### src/rtl/kt8_run_ctrl.sv
// Boot/run sequencer for the KT8 core: streams a program image into pmem while the
// CPU is held in reset, then gates execution (free-run, single-step, halt, PC breakpoint).
module kt8_run_ctrl #(
    parameter int PADDR_W    = 8,
    parameter int RST_CYCLES = 2
) (
    input  logic               clk_i,
    input  logic               rst_ni,
    input  logic               cmd_valid_i,
    input  logic [1:0]         cmd_i,
    output logic               cmd_ready_o,
    output logic               cmd_err_o,
    input  logic               data_valid_i,
    input  logic [7:0]         data_i,
    output logic               data_ready_o,
    output logic               pmem_we_o,
    output logic [PADDR_W-1:0] pmem_addr_o,
    output logic [7:0]         pmem_data_o,
    output logic               cpu_rst_o,
    output logic               cpu_en_o,
    input  logic [PADDR_W-1:0] cpu_pc_i,
    input  logic               bp_en_i,
    input  logic [PADDR_W-1:0] bp_addr_i,
    output logic               halted_o,
    output logic               bp_hit_o,
    output logic               load_done_o
);

    // Remaining-byte counter must hold 2^PADDR_W (a zero length byte) as well as any byte value.
    localparam int LEN_W = ((PADDR_W > 8) ? PADDR_W : 8) + 1;

    localparam logic [1:0] CMD_LOAD = 2'd0;
    localparam logic [1:0] CMD_RUN  = 2'd1;
    localparam logic [1:0] CMD_STEP = 2'd2;
    localparam logic [1:0] CMD_HALT = 2'd3;

    typedef enum logic [2:0] {
        S_RST_PULSE,
        S_HALTED,
        S_LOAD_LEN,
        S_LOAD_DATA,
        S_RUN,
        S_STEP
    } state_e;

    state_e             state_q, state_d;
    logic [3:0]         rst_cnt_q, rst_cnt_d;
    logic [PADDR_W-1:0] addr_cnt_q, addr_cnt_d;
    logic [LEN_W-1:0]   remain_q, remain_d;
    logic               skip_bp_q, skip_bp_d;
    logic               bp_hit_q, bp_hit_d;
    logic               halted_q;
    logic               load_done_q, load_done_d;
    logic               cmd_err_q, cmd_err_d;
    logic               pmem_we_q, pmem_we_d;
    logic [PADDR_W-1:0] pmem_addr_q, pmem_addr_d;
    logic [7:0]         pmem_data_q, pmem_data_d;

    logic cmd_acc;
    logic data_acc;
    logic bp_match;

    assign cmd_ready_o  = (state_q == S_HALTED) || (state_q == S_RUN);
    assign data_ready_o = (state_q == S_LOAD_LEN) || (state_q == S_LOAD_DATA);
    assign cpu_rst_o    = (state_q == S_RST_PULSE) || data_ready_o;
    assign cmd_acc      = cmd_valid_i && cmd_ready_o;
    assign data_acc     = data_valid_i && data_ready_o;

    // The first RUN cycle skips the breakpoint so a resume from a breakpoint PC makes progress.
    assign bp_match = bp_en_i && (cpu_pc_i == bp_addr_i) && !skip_bp_q;
    assign cpu_en_o = ((state_q == S_RUN) && !bp_match) || (state_q == S_STEP);

    assign cmd_err_o   = cmd_err_q;
    assign pmem_we_o   = pmem_we_q;
    assign pmem_addr_o = pmem_addr_q;
    assign pmem_data_o = pmem_data_q;
    assign halted_o    = halted_q;
    assign bp_hit_o    = bp_hit_q;
    assign load_done_o = load_done_q;

    always_comb begin
        state_d     = state_q;
        rst_cnt_d   = rst_cnt_q;
        addr_cnt_d  = addr_cnt_q;
        remain_d    = remain_q;
        skip_bp_d   = skip_bp_q;
        bp_hit_d    = bp_hit_q;
        load_done_d = 1'b0;
        cmd_err_d   = 1'b0;
        pmem_we_d   = 1'b0;
        pmem_addr_d = pmem_addr_q;
        pmem_data_d = pmem_data_q;

        unique case (state_q)
            S_RST_PULSE: begin
                if (rst_cnt_q == 4'd0) begin
                    state_d = S_HALTED;
                end else begin
                    rst_cnt_d = rst_cnt_q - 4'd1;
                end
            end
            S_HALTED: begin
                if (cmd_acc) begin
                    case (cmd_i)
                        CMD_LOAD: begin
                            state_d  = S_LOAD_LEN;
                            bp_hit_d = 1'b0;
                        end
                        CMD_RUN: begin
                            state_d   = S_RUN;
                            skip_bp_d = 1'b1;
                            bp_hit_d  = 1'b0;
                        end
                        CMD_STEP: begin
                            state_d  = S_STEP;
                            bp_hit_d = 1'b0;
                        end
                        default: ;
                    endcase
                end
            end
            S_LOAD_LEN: begin
                if (data_acc) begin
                    remain_d   = (data_i == 8'd0) ? (LEN_W'(1) << PADDR_W) : LEN_W'(data_i);
                    addr_cnt_d = '0;
                    state_d    = S_LOAD_DATA;
                end
            end
            S_LOAD_DATA: begin
                if (data_acc) begin
                    pmem_we_d   = 1'b1;
                    pmem_addr_d = addr_cnt_q;
                    pmem_data_d = data_i;
                    addr_cnt_d  = addr_cnt_q + 1'b1;
                    remain_d    = remain_q - 1'b1;
                    if (remain_q == LEN_W'(1)) begin
                        load_done_d = 1'b1;
                        rst_cnt_d   = 4'(RST_CYCLES);
                        state_d     = S_RST_PULSE;
                    end
                end
            end
            S_RUN: begin
                skip_bp_d = 1'b0;
                if (cmd_acc && (cmd_i != CMD_HALT)) begin
                    cmd_err_d = 1'b1;
                end
                // A breakpoint outranks a HALT arriving in the same cycle so bp_hit_o reports it.
                if (bp_match) begin
                    bp_hit_d = 1'b1;
                    state_d  = S_HALTED;
                end else if (cmd_acc && (cmd_i == CMD_HALT)) begin
                    state_d = S_HALTED;
                end
            end
            S_STEP: begin
                state_d = S_HALTED;
            end
            default: begin
                state_d = S_RST_PULSE;
            end
        endcase
    end

    always_ff @(posedge clk_i or negedge rst_ni) begin
        if (!rst_ni) begin
            state_q     <= S_RST_PULSE;
            rst_cnt_q   <= 4'(RST_CYCLES);
            addr_cnt_q  <= '0;
            remain_q    <= '0;
            skip_bp_q   <= 1'b0;
            bp_hit_q    <= 1'b0;
            halted_q    <= 1'b0;
            load_done_q <= 1'b0;
            cmd_err_q   <= 1'b0;
            pmem_we_q   <= 1'b0;
            pmem_addr_q <= '0;
            pmem_data_q <= '0;
        end else begin
            state_q     <= state_d;
            rst_cnt_q   <= rst_cnt_d;
            addr_cnt_q  <= addr_cnt_d;
            remain_q    <= remain_d;
            skip_bp_q   <= skip_bp_d;
            bp_hit_q    <= bp_hit_d;
            halted_q    <= (state_d == S_HALTED);
            load_done_q <= load_done_d;
            cmd_err_q   <= cmd_err_d;
            pmem_we_q   <= pmem_we_d;
            pmem_addr_q <= pmem_addr_d;
            pmem_data_q <= pmem_data_d;
        end
    end

endmodule

### config.mk
export PLATFORM = asap7
export DESIGN_NAME = kt8_run_ctrl
export DESIGN_NICKNAME = d
export VERILOG_FILES = /design/src/rtl/kt8_run_ctrl.sv
export SDC_FILE = /design/constraint.sdc
export NUM_CORES = 1
export LEC_CHECK = 0
export BUFFER_PORTS_ARGS = -buffer_cell BUFx4_ASAP7_75t_R
export CORE_ASPECT_RATIO = 0.7
export CORE_MARGIN = 3
export CORE_UTILIZATION = 40
export CORNER = BC
export CTS_CLUSTER_SIZE = 16
export DETAILED_ROUTE_END_ITERATION = 10
export HOLD_SLACK_MARGIN = 2.0
export PLACE_DENSITY_LB_ADDON = 0.05
export SETUP_SLACK_MARGIN = 2.0
export SLEW_MARGIN = 10
export SYNTH_ARGS = -nofsm -noshare
export SYNTH_HDL_FRONTEND = slang
export SYNTH_SLANG_ARGS = --single-unit
### constraint.sdc
# times in ps, capacitances in fF
create_clock -name clk_i -period 190 [get_ports clk_i]
set_input_delay 19 -clock clk_i [delete_from_list [all_inputs] [get_ports clk_i]]
set_output_delay 19 -clock clk_i [all_outputs]
set_load 5 [all_outputs]
==> metrics.txt <==
outcome complete, but fails checks; failing checks negative setup slack; area added between synthesis and finish 35.8%; CP cell instances AND2x2 > OA211x2 > AND4x1 > AOI211x1 > BUFx4f; estimated wirelength of the detail-placed design 718 um; commonest cells after routing, fill and taps aside BUFx4, DFFASRHQNx1, TIEHIx1; critical path's slowest cell DFFASRHQNx1; Initial Util between 40% and 50%; Syn Std Cell Area 37.0 um2; Num Clock Sinks between 40 and 50; Worst Path Max Fanout 2; total CTS buffers 5; first-pass GRT wire length around 1400 um; # IOs 56; synthesized flop and latch total 46; largest vdd supply drop between 0.006 and 0.007 V; GR Util M4 under 10%; DR vias 2,858; final hold violation count 0; top post-synthesis cells by area DFFASRHQNx1, INVx1, AND2x2; clock skew 2.62 ps; Worst-Margin Slew 87.4 ps; Syn. warnings 1; total power per unit cell area a little under 40,000 nW/um2; Clock transition at path regs between 15 and 20 ps; hold_sp cmd_valid_i; core region area a little under 90 um2; Max Clock Freq just under 5000 MHz; GRT overflow 0; post-synthesis cell count 262; commonest non-fill, non-tap cell in the layout BUFx4; FILL cells 490; Critical Path Start skip_bp_q$_DFFE_PN0P_; routed len/inst 1.98 um; Iteration-0 DRC Markers slightly below 80; Lkg Pwr around 28 nW; Final setup viols 1; Worst slew margin between 70% and 80%; Routed Antenna Nets 0; min cycle time layout just over 200 ps; die height ~14 um; clock latency on the worst-skew pair approximately 43 ps; final core occ ~58%; GRT Overall Usage between 4 and 5%; vias in the first global route between 2k and 3k; Netlist cell types 35; Total Power around 2.0 mW; Critical Path RT ~170 ps; HP Class input port to register; post-synth top area share 47.1%; M2 Track Usage GR about a tenth; period utilization 106%; width of the die between 15 and 20 um; Worst Setup End Kind output pin; Crit Path Category register to output pin; max incr delay on CP approximately 45 ps; gr busiest metal M2; CTS root buffer BUFx4; Detailed Route WL just over 900 um; drt first pass iters 4; Clock Path Buffers 2; Total Nets Final 432; sum of negative setup slack -12.1 ps; pin count of the biggest net entering global routing 36; Seq/Total Area, Yosys 47.1%; Antenna diodes 0; Yosys top cell by area DFFASRHQNx1; Worst R2R Setup Slack ~4.8 ps; final worst setup slack -12.1 ps; CTS tree done; vias per inst roughly 6.2; row count 28; Max-cap violations 0; worst r2r src state_q[2]$_DFF_PN0_; H-tree depth 2; RSZ-0062 raised after global routing yes; Crit path arrival time around 180 ps; die area ~250 um2; ratio of cells with drive above 1 in the final layout between 40% and 50%; Startpoint Class register; max-slew violations 0; DRC viols 0; IO buf count 55; routability cong. approximately 0.54; Avg Inst Size Synth ~0.14 um2; M3 usage in global routing under 10%
-- cell type report --
cell class	count	area, um2	area share [%]
sequential	46	17.4	34.7
inverter	45	2.06	4.09
timing repair buffer	97	9.54	19.0
tie	46	2.01	4.00
clock buffer	7	0.919	1.83
clock inverter	1	0.0875	0.174
multi-input combinational	160	16.6	33.0
tap	56	1.63	3.25
-- Yosys cell counts, drive strengths merged --
master     count
DFFASRHQN     46
INV           45
AND2          21
AO21          20
AND3          17
OA21          16
NAND2         13
BUF           10
OR4            8
AND4           7
AOI21          7
OAI21          7
OR3            7
AO32           6
XNOR2          6
OA211          5
NOR2           4
XOR2           4
OR2            3
AND5           1
AO211          1
AO221          1
AOI211         1
AOI22          1
NAND3          1
NOR3           1
OAI22          1
OR5            1
TIEHI          1
-- kinds of logic (layout without fill, tap and decap cells) --
logic type / after synthesis / count (layout) / share of synthesized area, %
compound gates: 66 / 66 / 19.3
xor+xnor: 10 / 10 / 4.33
buf+inv: 55 / 150 / 7.99
flops: 46 / 46 / 47.1
other cells: 1 / 46 / 0.118
simple gates: 84 / 84 / 21.2
-- metrics by stage --
stage | worst slack [ps] | instances | hold WS [ps] | instance area (um2)
floorplan | -9.01 | 307 | -6.79 | 39.0
global placement | 1.15 | 431 | 37.9 | 47.4
detailed placement | -1.23 | 431 | 37.0 | 47.4
CTS | -17.1 | 457 | 2.89 | 50.0
global route | -19.4 | 458 | 2.01 | 50.3
finish | -12.1 | 458 | 4.30 | 50.3
-- where the power goes --
part	leakage (nW)	total [mW]	switching, mW	internal (mW)
Sequential	5.21	0.629	0.0904	0.539
Clock	0.826	0.249	0.123	0.126
Combinational	21.7	1.11	0.537	0.571
Total	27.7	1.99	0.751	1.24
-- layer usage --
metal  vias to the layer above  part of all wire [%]  wire length [um]
M6                           0                     0                 0
M5                           0                   3.3                30
M1                        1112                     -                 -
M2                        1551                    40               361
M7                           -                     0                 0
M3                         161                    41               373
M4                          34                    16               142
-- worst paths after layout --
kind / to / depth (start not counted)
max in group asynchronous: state_q[0]$_DFF_PN0_ / 4
hold / removal: cmd_err_o$_DFF_PN0_ / 2
hold reg to reg: pmem_addr_o[0]$_DFFE_PN0P_ / 1
min in group asynchronous: load_done_o$_DFF_PN0_ / 3
setup reg to reg: addr_cnt_q[6]$_DFFE_PN0P_ / 6
setup / recovery: cpu_en_o / 5
-- registers in the layout (all words and copies together), names as in the netlist --
register     flops
pmem_data_o      8
bp_hit_o         1
remain_q         9
skip_bp_q        1
halted_o         1
pmem_addr_o      8
load_done_o      1
state_q          3
rst_cnt_q        4
pmem_we_o        1
cmd_err_o        1
addr_cnt_q       8
-- repair_timing --
action                     4_1_cts  5_1_grt
hold buffers                    13        0
setup endpoints to repair        8        8
gates resized for setup          2        9
cloned                           0        0
hold endpoints to repair        60        0
pin swaps                        1        2
setup buffers                    5        1
-- worst max-delay path, delay by kind of cell, from the launching register on --
family | cells | cell delay (ps)
flops | 1 | 45
simple gates | 2 | 40
compound gates | 2 | 35
buf+inv | 1 | 19
No activity file was read; power rests on OpenSTA's default activity.
